[src/rtl/right_shifter_16bit_pkg.sv]
// Shared constants and types for the 16-bit logical right shifter.
//   DATA_W_DEF  : operand/result width (only 16 is supported)
//   SHAMT_W_DEF : shift-amount width, log2(DATA_W_DEF)
//   data_t      : 16-bit data word
package right_shifter_16bit_pkg;

  localparam int DATA_W_DEF  = 16;
  localparam int SHAMT_W_DEF = 4;

  typedef logic [DATA_W_DEF-1:0] data_t;

endpackage : right_shifter_16bit_pkg

[src/rtl/right_shift_stage.sv]
// One combinational stage of a logarithmic barrel right shifter.
// When en is high the word is shifted right by SHIFT with zero fill,
// otherwise it passes through untouched.
//   din  : input word
//   en   : apply this stage's shift
//   dout : stage result
module right_shift_stage
  import right_shifter_16bit_pkg::*;
#(
  parameter int SHIFT = 1
) (
  input  data_t din,
  input  logic  en,
  output data_t dout
);

  // Logical shift: vacated MSBs fill with zero, LSBs fall off the end.
  assign dout = en ? (din >> SHIFT) : din;

endmodule : right_shift_stage

[src/rtl/right_shifter_16bit.sv]
// Registered 16-bit logical right shifter, Q = A >> mag, one-cycle latency,
// one result per clock, no backpressure.
//   clk       : clock, all state on rising edge
//   rst_n     : synchronous active-low reset (clears Q and out_valid)
//   in_valid  : A/mag carry an operation this cycle
//   A         : operand
//   mag       : shift amount 0..15
//   Q         : registered result, held while no new operation arrives
//   out_valid : one-cycle pulse marking a new result on Q
module right_shifter_16bit
  import right_shifter_16bit_pkg::*;
#(
  parameter int DATA_W  = DATA_W_DEF,
  parameter int SHAMT_W = SHAMT_W_DEF
) (
  input  logic               clk,
  input  logic               rst_n,
  input  logic               in_valid,
  input  logic [DATA_W-1:0]  A,
  input  logic [SHAMT_W-1:0] mag,
  output logic [DATA_W-1:0]  Q,
  output logic               out_valid
);

  // stage_data[k] is the word entering stage k; stage_data[SHAMT_W] is the result.
  data_t stage_data [0:SHAMT_W];

  assign stage_data[0] = A;

  // Stage k shifts by 2^k under control of mag[k], smallest shift first.
  for (genvar gi = 0; gi < SHAMT_W; gi++) begin : g_stage
    right_shift_stage #(
      .SHIFT (1 << gi)
    ) u_stage (
      .din  (stage_data[gi]),
      .en   (mag[gi]),
      .dout (stage_data[gi+1])
    );
  end

  data_t q_d, q_q;
  logic  out_valid_d, out_valid_q;

  // Q only loads on a valid operation, so garbage on A/mag while idle
  // never reaches the register.
  always_comb begin
    q_d         = q_q;
    out_valid_d = 1'b0;
    if (in_valid) begin
      q_d         = stage_data[SHAMT_W];
      out_valid_d = 1'b1;
    end
  end

  // Reset wins over any operation presented in the same cycle.
  always_ff @(posedge clk) begin
    if (!rst_n) begin
      q_q         <= '0;
      out_valid_q <= 1'b0;
    end else begin
      q_q         <= q_d;
      out_valid_q <= out_valid_d;
    end
  end

  assign Q         = q_q;
  assign out_valid = out_valid_q;

endmodule : right_shifter_16bit

[config.mk]
export PLATFORM = asap7
export DESIGN_NAME = right_shifter_16bit
export DESIGN_NICKNAME = d
export VERILOG_FILES = /design/src/rtl/right_shifter_16bit_pkg.sv /design/src/rtl/right_shift_stage.sv /design/src/rtl/right_shifter_16bit.sv
export SDC_FILE = /design/constraint.sdc
export NUM_CORES = 1
export LEC_CHECK = 0
export ABC_AREA = 1
export ABC_CLOCK_PERIOD_IN_PS = 150
export BUFFER_PORTS_ARGS = -buffer_cell BUFx2_ASAP7_75t_R
export CAP_MARGIN = 20
export CORE_ASPECT_RATIO = 1.4
export CORE_MARGIN = 0.5
export CORE_UTILIZATION = 52
export CORNER = BC
export CTS_CLUSTER_SIZE = 8
export DETAILED_ROUTE_END_ITERATION = 8
export HOLD_SLACK_MARGIN = 2.0
export PLACE_DENSITY = 0.76
export SKIP_LAST_GASP = 1
export SLEW_MARGIN = 15
export SYNTH_ARGS = -nofsm -noshare
export SYNTH_HDL_FRONTEND = slang
export SYNTH_SLANG_ARGS = --single-unit
[constraint.sdc]
# times in ps, capacitances in fF
create_clock -name clk -period 150 [get_ports clk]
set_input_delay 7.5 -clock clk [delete_from_list [all_inputs] [get_ports clk]]
set_output_delay 7.5 -clock clk [all_outputs]
set_load 10 [all_outputs]
## Word level (Yosys, flattened, before mapping)

Index checks and enable logic that the tools add are counted.

| word-level totals | value |
|---|---|
| register bits after elaboration | 17 |
| input port bits | 23 |
| output and inout port bits | 17 |
| word-level logic and storage cells | 7 |

| operators by class | value |
|---|---|
| multiplexer cells | 5 |

Operator list:

| operator | count |
|---|---|
| $mux 16 | 4 |
| $mux 1 | 1 |

## Logic depth before layout (Yosys ltp)

Gate-level depths: netlist (run 1).

| logic depth | value |
|---|---|
| depth after elaboration | 4 |
| depth in mapped cells | 8 |
| mapped depth without buffers | 7 |

## Modules after synthesis

A second synthesis (run 1) with hierarchy kept.

| second synthesis, totals | value |
|---|---|
| cell total of the unflattened synthesis | 265 |
| area total of the unflattened synthesis | 33.184 um^2 |

By module, submodules not included:

| module | times used | cells an instance | area an instance (um^2) | sequential area each (um^2) |
|---|---|---|---|---|
| right_shifter_16bit | 1 | 89 | 12.772 | 4.957 |
| right_shift_stage at g_stage[0].u_stage | 1 | 50 | 5.992 | 0.000 |
| right_shift_stage at g_stage[1].u_stage | 1 | 48 | 5.759 | 0.000 |
| right_shift_stage at g_stage[2].u_stage | 1 | 43 | 4.957 | 0.000 |
| right_shift_stage at g_stage[3].u_stage | 1 | 35 | 3.703 | 0.000 |

## Worst setup path before layout (run 1)

No wires, ideal clock.

| path | value |
|---|---|
| path type | flip-flop to flip-flop |
| from | register Q[6] (netlist name) |
| to | register q_q[6], in the netlist Q[6] |
| library setup time | 15.2 ps |
| arrival | 103.6 ps |
| data required time | 134.8 ps |
| setup slack | 31.2 ps |
| cell stages (with the launch flop) | 5 |
| path buffers | 0 |
| clock period less this slack | 118.8 ps |
| cells stage by stage | DFFHQNx1 INVx1 AO21x1 OAI21x1 AOI21x1 |

RTL lines:

| what | line | RTL |
|---|---|---|
| end signal: assignment | right_shifter_16bit.sv:61 | `q_q <= q_d;` |
| end: declaration | right_shifter_16bit.sv:41 | `data_t q_d, q_q;` |

## Worst setup path in the final report (run 1)

| path | value |
|---|---|
| from | register q_q[3], in the netlist Q[3] |
| to | output port Q[3] |

RTL lines:

| what | line | RTL |
|---|---|---|
| end: declaration | right_shifter_16bit.sv:21 | `output logic [DATA_W-1:0] Q,` |

No word-level cell between the ends.

==> results of run 1 <==
-- timing repair --
action,CTS,global route
hold buffers,2,0
setup buffers,0,0
endpoints found under the hold margin,2,0
-- worst max-delay path: stages, from the launching register on --
cell	delay [ps]
DFFHQNx1	44
INVx1	8
BUFx2	26
-- cells by family after synthesis --
group                  after synthesis  synth area share [%]
buffers and inverters               39                  11.8
AOI/OAI and AO/OA                   76                  38.8
DFF                                 17                  22.3
and+or+nand+nor                     64                  27.0
-- worst paths after layout --
check                             to               start
setup / recovery                Q[3]   Q[3]$_SDFFE_PN0P_
hold / removal     Q[2]$_SDFFE_PN0P_            in_valid
setup reg to reg   Q[6]$_SDFFE_PN0P_   Q[6]$_SDFFE_PN0P_
hold reg to reg   Q[15]$_SDFFE_PN0P_  Q[15]$_SDFFE_PN0P_
-- through the flow --
step,util (%),hold slack (ps),setup WS [ps]
after floorplan,-,17.5,31.2
after global placement,63.5,35.5,13.8
after global routing,65.0,3.87,27.1
final,65.0,2.88,30.0
after detailed placement,63.5,35.2,13.2
after CTS,65.0,2.57,30.4
-- state kept, by name, summed over array words and instances, names as in the netlist --
signal and count:
Q 16, out_valid 1
-- layout by cell type (no fill, tap or decap), drive strengths merged, types with 2 or more instances in the layout --
cell | synthesis | final
AO21 | 11 | 11
INV | 29 | 29
NOR2 | 17 | 17
AO22 | 4 | 4
NAND2 | 29 | 29
AND3 | 5 | 5
OAI21 | 17 | 17
AND2 | 8 | 8
DFFHQN | 17 | 17
NOR3 | 2 | 2
OA21 | 7 | 7
BUF | 10 | 52
AOI211 | 2 | 2
AOI21 | 34 | 34
-- routing by layer --
metal	vias to the layer above	global-route usage [%]
M1	728	-
M2	875	18.2
M3	72	19.0
M4	18	1.34
M5	0	2.80
M6	0	0
M7	-	0
-- power by group --
group	total (mW)	internal, mW	switching, mW
combinational	0.200	0.0688	0.131
sequential	0.186	0.182	0.00413
clock	0.129	0.0720	0.0571
total	0.515	0.323	0.192
-- area by class of cell --
| class | count | area (sq um) |
|---|---|---|
| inverter | 29 | 1.34 |
| fill | 242 | 14.4 |
| tap | 56 | 1.63 |
| timing repair buffer | 48 | 3.78 |
| multi-input combinational | 140 | 14.6 |
| clock buffer | 4 | 0.452 |
| sequential | 17 | 4.96 |
==> key figures, run 1 <==
Cells and area
  • Final Cell Area: 26.8 sq um
  • Final Instance Count excl. Fillers: 294
  • Share of cells above drive strength 1: 31.5%
  • # nets final: 262
  • Ant diodes: 0
  • Area Growth Syn to Fin: 20.6%

Power and ir drop
  • Power density over the cells: 19200 nW/um^2
  • Pleak: 15.4 nW
  • Maximum vdd drop: 9.70 mV
  • Power Total: 0.515 mW

CTS
  • CTS H-tree lvls: 1
  • Worst-path clk slew: 23 ps
  • Maximum clock path buffer count: 2
  • CTS resizes: 0
  • CTS buffer count: 3
  • Worst skew pair latency: 33 ps
  • Root Buffer: BUFx2
  • CTS sink cnt: 17
  • CTS tree: built

Timing
  • Crit path time final: 120 ps
  • Setup violators final: 0
  • Max frequency: 8330 MHz
  • Slew @ Worst Pin: 47.8 ps
  • Hold Vio Cnt, Final: 0
  • RSZ-0062 raised after global routing: false
  • Max-slew headroom: 85.1%
  • Final Cycle Share: 80.0%
  • Max Transition Viols Final: 0
  • Final Skew: 0 ps
  • Sum Neg Setup Slack: 0 ps

Place
  • Placer Congestion: 0.493
  • Area of placed instances: 26.2 sq um
  • Hpwl dp: 319 microns
  • Port bufs: 39
  • Post-placement cell count: 288

Drt
  • Top layer in use: M5
  • Drt wl/cell: 1.22 microns
  • M4 wire len: 22 microns
  • Drt total wl: 360 microns
  • DR vias: 1693
  • M3 wire length: 197 microns
  • DR iter-0 viols: 19
  • DRC Markers: 0
  • DRT M2 WL: 129 microns
  • Initial DRT Pass Iterations: 3
  • DR vias/cell: 5.76
  • Routed Antenna Nets: 0

Logic synthesis
  • Seq/Total Area, Yosys: 22.3%
  • Post-Syn Instances: 196
  • Synth top cells by count: 34 x AOI21x1, 26 x INVx1, 25 x NAND2x1
  • Main area contributors after synthesis: DFFHQNx1 22%, AOI21x1 18%, NAND2x1 9.8%
  • Synth Flop Type: DFFHQNx1
  • Avg Inst Size Synth: 0.113 sq um
  • Top cell type's share of synthesized area: 22.3%
  • YS warnings: 1
  • Count of different cell masters after synthesis: 26
  • Ys async rst share: 0%
  • Synthesized Nets: 219
  • Netlist Area Pre-Place: 22.2 sq um
  • Seq cells post-synth: 17
  • Top-count cell post-synth: AOI21x1
  • Post-synth top area cell: DFFHQNx1

Critical path
  • Worst Path Arrival: 112 ps
  • Reg2Reg Setup Slack: 61 ps
  • CP Class: flip-flop to output pin
  • Critical path endpoint category: output pin
  • Crit start category: flip-flop
  • Worst r2r path cells: 4
  • CP Max Fanout: 2
  • CP required: 143 ps

Floorplan
  • Area of the core: 41.2 sq um
  • Ports: 40
  • Die W: 6.52 microns
  • Row count: 28
  • Die height: 8.73 microns
  • Die ar.: 57.0 sq um
  • Initial Util: 53.9%

Global route
  • Vias in the first global route: 1629
  • Overflow left after global routing: 0
  • GRT Total Usage: 8.62%
  • First-pass GRT wire length: 650 microns
  • Pin count of the biggest net entering global routing: 20

Hold path
  • Hold WC Path Type: input port to flip-flop
  • WHS Path Cells: 4

Status
  • Status: completed

Flow run
  • Max Cap Viol: 0
No activity file was read; power rests on OpenSTA's default activity.
==> run 2: changes to the inputs <==
ABC_CLOCK_PERIOD_IN_PS = 110   (was 150)
CORE_UTILIZATION = 50   (was 52)
PLACE_DENSITY = 0.77   (was 0.76)
clock period = 110 ps   (was 150 ps; I/O delays follow)
==> run 2 against run 1 <==
Effect of this change:
- the flow now finishes with violations (setup timing)
- worst hold slack worse by 1.5 ps
- critical path depth unchanged
- sequential share of layout area shrank 1.8 points
- utilization up 3.2 points
- sequential cell count unchanged
- via count grew 6.2%
- clock power rose by 37%
- register-to-register slack worse by 44 ps
- first-iteration DRC count is the same
- worst setup slack worse by 31 ps
- non-clock buffer count grew 16
- global-route usage is 0.44 points higher
==> key figures, run 2 (synthesis gave the netlist of run 1 again) <==
CTS
  • CTS sink cnt: 17 (unchanged)
  • CTS tree: built
  • CTS H-tree lvls: 1 (unchanged)
  • Worst skew pair latency: 32 ps (about the same)
  • Root Buffer: BUFx2
  • CTS buffer count: 3 (unchanged)
  • Maximum clock path buffer count: 2 (unchanged)
  • Worst-path clk slew: 25 ps (+2 ps)

Place
  • Port bufs: 39 (unchanged)
  • Hpwl dp: 354 microns (+11%)
  • Placer Congestion: 0.507 (+2.8%)
  • Post-placement cell count: 302 (+4.9%)
  • Setup WS pre-CTS: -23.8 ps (-37.1 ps)

Global route
  • Vias in the first global route: 1760 (+8.0%)
  • First-pass GRT wire length: 696 microns (+7.1%)
  • GRT Total Usage: 9.06% (+0.44 points)
  • Overflow left after global routing: 0 (unchanged)
  • Pin count of the biggest net entering global routing: 20 (unchanged)

Flow run
  • Max Cap Viol: 0 (unchanged)

Timing
  • Crit path time final: 111 ps
  • Max-slew headroom: 85.7% (+0.60 points)
  • Max Transition Viols Final: 0 (unchanged)
  • Slew @ Worst Pin: 45.9 ps (-1.91 ps)
  • Hold Vio Cnt, Final: 0 (unchanged)
  • RSZ-0062 raised after global routing: true
  • Max frequency: 9010 MHz
  • Final Cycle Share: 101%
  • Sum Neg Setup Slack: -1.05 ps (-1.05 ps)
  • Setup ws final: -1.05 ps (-31.1 ps)
  • Final Skew: 0 ps (unchanged)
  • Setup violators final: 1 (+1)

Critical path
  • CP Class: flip-flop to output pin
  • CP required: 105 ps (-38 ps)
  • CP Max Fanout: 2 (unchanged)
  • R2r startpoint: Q[6]$_SDFFE_PN0P_
  • Crit start category: flip-flop
  • Worst r2r path cells: 4 (unchanged)
  • Worst Path Arrival: 106 ps (-7 ps)
  • Reg2Reg Setup Slack: 18 ps (-44 ps)
  • Critical path endpoint category: output pin
  • R2r endpoint: Q[6]$_SDFFE_PN0P_

Drt
  • Drt wl/cell: 1.29 microns (+5.2%)
  • DR vias/cell: 5.76 (about the same)
  • Initial DRT Pass Iterations: 2 (-1)
  • Drt total wl: 402 microns (+12%)
  • DR vias: 1798 (+6.2%)
  • DRT M2 WL: 143 microns (+11%)
  • M4 wire len: 18 microns (-18%)
  • DRC Markers: 0 (unchanged)
  • Routed Antenna Nets: 0 (unchanged)
  • DR iter-0 viols: 19 (unchanged)
  • M3 wire length: 225 microns (+14%)

Floorplan
  • Area of the core: 43.6 sq um (+5.6%)
  • Die W: 6.63 microns (+1.7%)
  • Die height: 8.89 microns (+1.8%)
  • Ports: 40 (unchanged)
  • Row count: 29 (+3.6%)
  • Die ar.: 59.0 sq um (+3.5%)
  • Initial Util: 51.0% (-2.9 points)

Cells and area
  • # nets final: 278 (+6.1%)
  • Final Instance Count excl. Fillers: 312 (+6.1%)
  • Commonest non-fill, non-tap cell in the layout: AOI21x1
  • Area Growth Syn to Fin: 33.7%
  • Commonest non-fill, non-tap cells in the layout: 34 x AOI21x1, 28 x BUFx2, 25 x NAND2x1
  • Post-layout util: 68.2% (+3.2 points)
  • Share of cells above drive strength 1: 38.6% (+7.1 points)
  • Largest register FFs: 16 (unchanged)
  • Ant diodes: 0 (unchanged)

Power and ir drop
  • Pleak: 18.8 nW (+22%)
  • Sw frac: 36.6% (-0.75 points)
  • Logic pwr share: 42.3% (+3.5 points)
  • Power Total: 0.747 mW (+45%)
  • Sw Pwr: 0.273 mW (+42%)
  • Clock share of power: 23.7% (-1.4 points)
  • Seq pwr share: 34.0% (-2.1 points)
  • Internal power: 0.474 mW (+47%)
  • Power density over the cells: 25100 nW/um^2 (+31%)
  • Maximum vdd drop: 14.0 mV (+45%)

Hold path
  • Hold WC Path Type: input port to flip-flop
  • WHS Path Cells: 4 (unchanged)
  • Worst Hold End: Q[7]$_SDFFE_PN0P_
  • Hold path start: A[15]

Status
  • Violated checks: setup timing
  • Status: complete, but fails checks
run 2: cell types whose count changed in the layout (fill, tap and decap cells not counted), moves of 6 or more:
cell,change
INVx2,+6
INVx1,-6
BUFx2,-16
BUFx6f,+18
BUFx3,+13
run 2: per-layer routing:
metal  global-route usage (%)  vias up  share of wire, %
M1                          -      760                 -
M2                       18.2      944                36
M3                       20.7       73                56
M4                       1.10       21               4.5
M5                       3.32        0               3.5
M6                          0        0                 0
M7                          0        -                 0
run 2: timing repair:
item,in CTS,in global routing
pin swaps,0,0
cloned,0,0
setup endpoints to repair,16,16
gates resized for setup,20,27
setup buffers,3,0
endpoints found under the hold margin,5,0
hold buffers,3,0
run 2: through the flow:
| stage | cell area (sq um) | hold slack, ps |
|---|---|---|
| 2_1_floorplan | 22.4 | 15.5 |
| 3_3_place_gp | 27.7 | 29.9 |
| 3_5_place_dp | 27.7 | 30.2 |
| 5_1_grt | 29.7 | 2.21 |
| 4_1_cts | 29.0 | 2.20 |
| 6_report | 29.7 | 1.39 |
run 2: worst max path at each step:
| stage | startpoint | endpoint | slack [ps] | cells after the start |
|---|---|---|---|---|
| 2_1_floorplan | mag[0] | Q[2]$_SDFFE_PN0P_ | 0.2 | 8 |
| 3_3_place_gp | mag[0] | Q[6]$_SDFFE_PN0P_ | -24 | 7 |
| 3_5_place_dp | mag[0] | Q[6]$_SDFFE_PN0P_ | -24 | 7 |
| 4_1_cts | Q[3]$_SDFFE_PN0P_ | Q[3] | -3 | 2 |
| 5_1_grt | Q[3]$_SDFFE_PN0P_ | Q[3] | -5 | 2 |
| 6_report | Q[3]$_SDFFE_PN0P_ | Q[3] | -1 | 2 |
run 2: layout make-up:
class | instances | area (sq um)
multi-input cells | 140 | 14.7
fillers | 253 | 13.8
repair buffers | 64 | 6.49
flip-flops and latches | 17 | 4.96
well taps | 58 | 1.69
inverters | 29 | 1.43
clock buffers | 4 | 0.452
run 2: worst max-delay path, stage by stage, from the launching register on:
cell and delay (ps):
DFFHQNx1 42, INVx1 11, BUFx6f 17
run 2: power by group through the flow:
stage	Sequential (mW)	Combinational, mW	Clock, mW
after floorplan	0.263	0.228	0
after global placement	0.264	0.289	0
after detailed placement	0.264	0.291	0
after CTS	0.254	0.306	0.176
after global routing	0.255	0.329	0.182
final	0.254	0.316	0.177
==> run 3: changes to the inputs <==
CORE_UTILIZATION = 52   (was 50)
PLACE_DENSITY = 0.76   (was 0.77)
SYNTH_HIERARCHICAL = 1   (was not set)
SYNTH_MINIMUM_KEEP_SIZE = 0   (was not set)
==> run 3 against run 2 <==
Effect of this change:
- count of clock-buffer cells in the layout did not move
- clock power is 33% lower
- the run still ends with setup timing unresolved
- first-iteration DRC count shrank 26%
==> key figures, run 3 <==
Floorplan
  • Initial Util: 54.0% (+3.0 points)
  • Ports: 40 (unchanged)
  • Die ar.: 81.0 sq um (+37%)
  • Area of the core: 61.5 sq um (+41%)
  • Row count: 34 (+17%)
  • Die height: 10.5 microns (+18%)
  • Die W: 7.75 microns (+17%)

Global route
  • Overflow left after global routing: 0 (unchanged)
  • GRT Total Usage: 7.54% (-1.5 points)
  • GR Layer Usage M2: 14.6% (-3.6 points)
  • M4 GRT Util: 0.736% (-0.36 points)
  • M3 usage in global routing: 18.2% (-2.5 points)
  • Pin count of the biggest net entering global routing: 17 (-15%)
  • Vias in the first global route: 1982 (+13%)
  • First-pass GRT wire length: 804 microns (+16%)
  • Most Used Layer, Global Route: M3

Drt
  • DR vias/cell: 5.02 (-13%)
  • Routed Antenna Nets: 0 (unchanged)
  • Initial DRT Pass Iterations: 2 (unchanged)
  • DR vias: 1887 (+4.9%)
  • Drt wl/cell: 1.17 microns (-9.0%)
  • Drt total wl: 441 microns (+9.7%)
  • DR iter-0 viols: 14 (-5)
  • DRC Markers: 0 (unchanged)

Logic synthesis
  • Main area contributors after synthesis: NAND2x1 26%, NAND2x2 22%, DFFHQNx1 15%
  • Seq cells post-synth: 17 (unchanged)
  • Ys async rst share: 0% (unchanged)
  • Top cell type's share of synthesized area: 25.6% (+3.3 points)
  • Synthesized Nets: 288 (+32%)
  • Post-synth top area cell: NAND2x1
  • Seq/Total Area, Yosys: 14.9% (-7.4 points)
  • Synth top cells by count: 97 x NAND2x1, 50 x NAND2x2, 20 x NOR2x2, 17 x DFFHQNx1, 17 x INVx1
  • Avg Inst Size Synth: 0.125 sq um (+10%)
  • Netlist Area Pre-Place: 33.2 sq um (+49%)
  • Count of different cell masters after synthesis: 14 (-46%)
  • Post-Syn Instances: 265 (+35%)
  • Top-count cell post-synth: NAND2x1
  • Synth Flop Type: DFFHQNx1
  • YS warnings: 36 (+35)

Timing
  • Hold Vio Cnt, Final: 0 (unchanged)
  • Final Skew: 0 ps (unchanged)
  • Max frequency: 8640 MHz (-4.1%)
  • Slew @ Worst Pin: 35.8 ps (-10.1 ps)
  • Max-slew headroom: 88.8% (+3.1 points)
  • Max Transition Viols Final: 0 (unchanged)
  • Crit path time final: 116 ps (+4.75 ps)
  • Setup ws final: -5.80 ps (-4.75 ps)
  • Setup violators final: 8 (+7)
  • RSZ-0062 raised after global routing: true
  • Final Cycle Share: 105% (+4.3 points)

Cells and area
  • # nets final: 332 (+19%)
  • Share of cells above drive strength 1: 58.1% (+20 points)
  • Commonest non-fill, non-tap cell in the layout: NAND2x1
  • Ant diodes: 0 (unchanged)
  • Area Growth Syn to Fin: 21.7%
  • Largest register FFs: 16 (unchanged)
  • Commonest non-fill, non-tap cells in the layout: 77 x NAND2x1, 70 x NAND2x2, 26 x BUFx2
  • Fillcell total: 334 (+32%)
  • Area of the multi-input gates: 25.0 sq um (+70%)
  • Post-layout util: 65.7% (-2.5 points)
  • Storage element area: 4.96 sq um (unchanged)

Critical path
  • Crit-path slowest cell: BUFx12f
  • Most frequent CP cell: NAND2x2
  • Critical path endpoint category: flip-flop
  • CP Max Fanout: 7 (+5)
  • Worst path cell trace: BUFx12f > BUFx12f > NAND2x2 > NAND2x2 > NAND2x2 > NAND2x2 > NAND2x2 > NAND2x2 > NAND2x1 > NAND2x1 > NOR2x1 > NOR2x1
  • CP delay by family, top: simple AND/OR/NAND/NOR gates
  • Crit start category: input port
  • CP Class: input port to flip-flop
  • Worst Path Arrival: 141 ps (+35 ps)
  • Crit-path max cell delay: 15 ps (-27 ps)
  • CP required: 135 ps (+30 ps)
  • CP bufs+invs: 2 (unchanged)

CTS
  • Root Buffer: BUFx2
  • Worst skew pair latency: 32 ps (about the same)
  • CTS buffer count: 3 (unchanged)
  • Maximum clock path buffer count: 2 (unchanged)
  • Worst-path clk slew: 20 ps (-5 ps)
  • CTS H-tree lvls: 1 (unchanged)
  • CTS tree: built
  • CTS sink cnt: 17 (unchanged)

Flow run
  • Max Cap Viol: 0 (unchanged)

Status
  • Violated checks: setup timing
  • Status: complete, but fails checks

Place
  • Placer Congestion: 0.518 (+2.3%)
  • Setup WS pre-CTS: -67.3 ps (-43.5 ps)
  • Port bufs: 39 (unchanged)
  • Hpwl dp: 374 microns (+5.7%)

Hold path
  • Hold WC Path Type: input port to flip-flop

Power and ir drop
  • Pleak: 30.9 nW (+65%)
  • Maximum vdd drop: 5.31 mV (-62%)
  • Power density over the cells: 21900 nW/um^2 (-13%)
==> run 3: repair_timing <==
action / in CTS / in global routing
hold buffers: 2 / 0
gates resized for setup: 31 / 50
pin swaps: 19 / 51
cloned: 2 / 0
setup buffers: 1 / 0
hold endpoints to repair: 6 / 0
endpoints found under the setup margin: 31 / 29
==> run 3: final cells by class <==
cell class              count  share of cell area [%]
repair inverters            1                   0.217
well taps                  68                    4.91
multi-input cells         211                    62.0
repair buffers             53                    15.6
clock buffers               4                   0.722
flip-flops and latches     17                    12.3
inverters                  22                    4.26
==> run 3: worst reg2reg max path, stage by stage, from the launching register on <==
cell and delay [ps]:
DFFHQNx1 37, INVx1 14, OAI21x1 12, NOR2x2 8
==> run 3: routing by layer <==
layer,vias up,wire (microns)
M1,859,-
M2,952,142
M3,55,270
M4,21,15
M5,0,13
M6,0,0
M7,-,0
==> run 3: power by group <==
group / internal [mW] / total [mW] / switching [mW]
sequential: 0.248 / 0.255 / 0.00638
combinational: 0.194 / 0.510 / 0.316
clock: 0.0486 / 0.119 / 0.0701
total: 0.491 / 0.884 / 0.393
==> run 3: cell families after synthesis <==
family | after synthesis | synth area share [%]
compound gates | 16 | 5.62
buf+inv | 37 | 14.5
simple gates | 195 | 64.9
flops | 17 | 14.9
==> run 3: worst paths after layout <==
path	start	cells after the start	slack (ps)	endpoint
worst max-delay path	mag[0]	12	-6	Q[3]$_SDFFE_PN0P_
worst max register to register	Q[9]$_SDFFE_PN0P_	3	34	Q[9]$_SDFFE_PN0P_
worst min-delay path	rst_n	4	6	Q[5]$_SDFFE_PN0P_
worst min register to register	Q[13]$_SDFFE_PN0P_	3	47	Q[13]$_SDFFE_PN0P_
==> run 3: stage by stage <==
| step | total power, mW | std cells | instance area [sq um] | TNS, ps | hold WS (ps) |
|---|---|---|---|---|---|
| final | 0.884 | 376 | 40.4 | -29.6 | 5.69 |
| after global routing | 0.913 | 376 | 40.4 | -69.2 | 6.73 |
| after CTS | 0.863 | 376 | 38.8 | -20.6 | 5.48 |
| after detailed placement | 0.726 | 367 | 37.2 | -929 | 31.3 |
| after global placement | 0.723 | 367 | 37.2 | -903 | 31.0 |
| after floorplan | 0.691 | 265 | 34.3 | -592 | 19.6 |
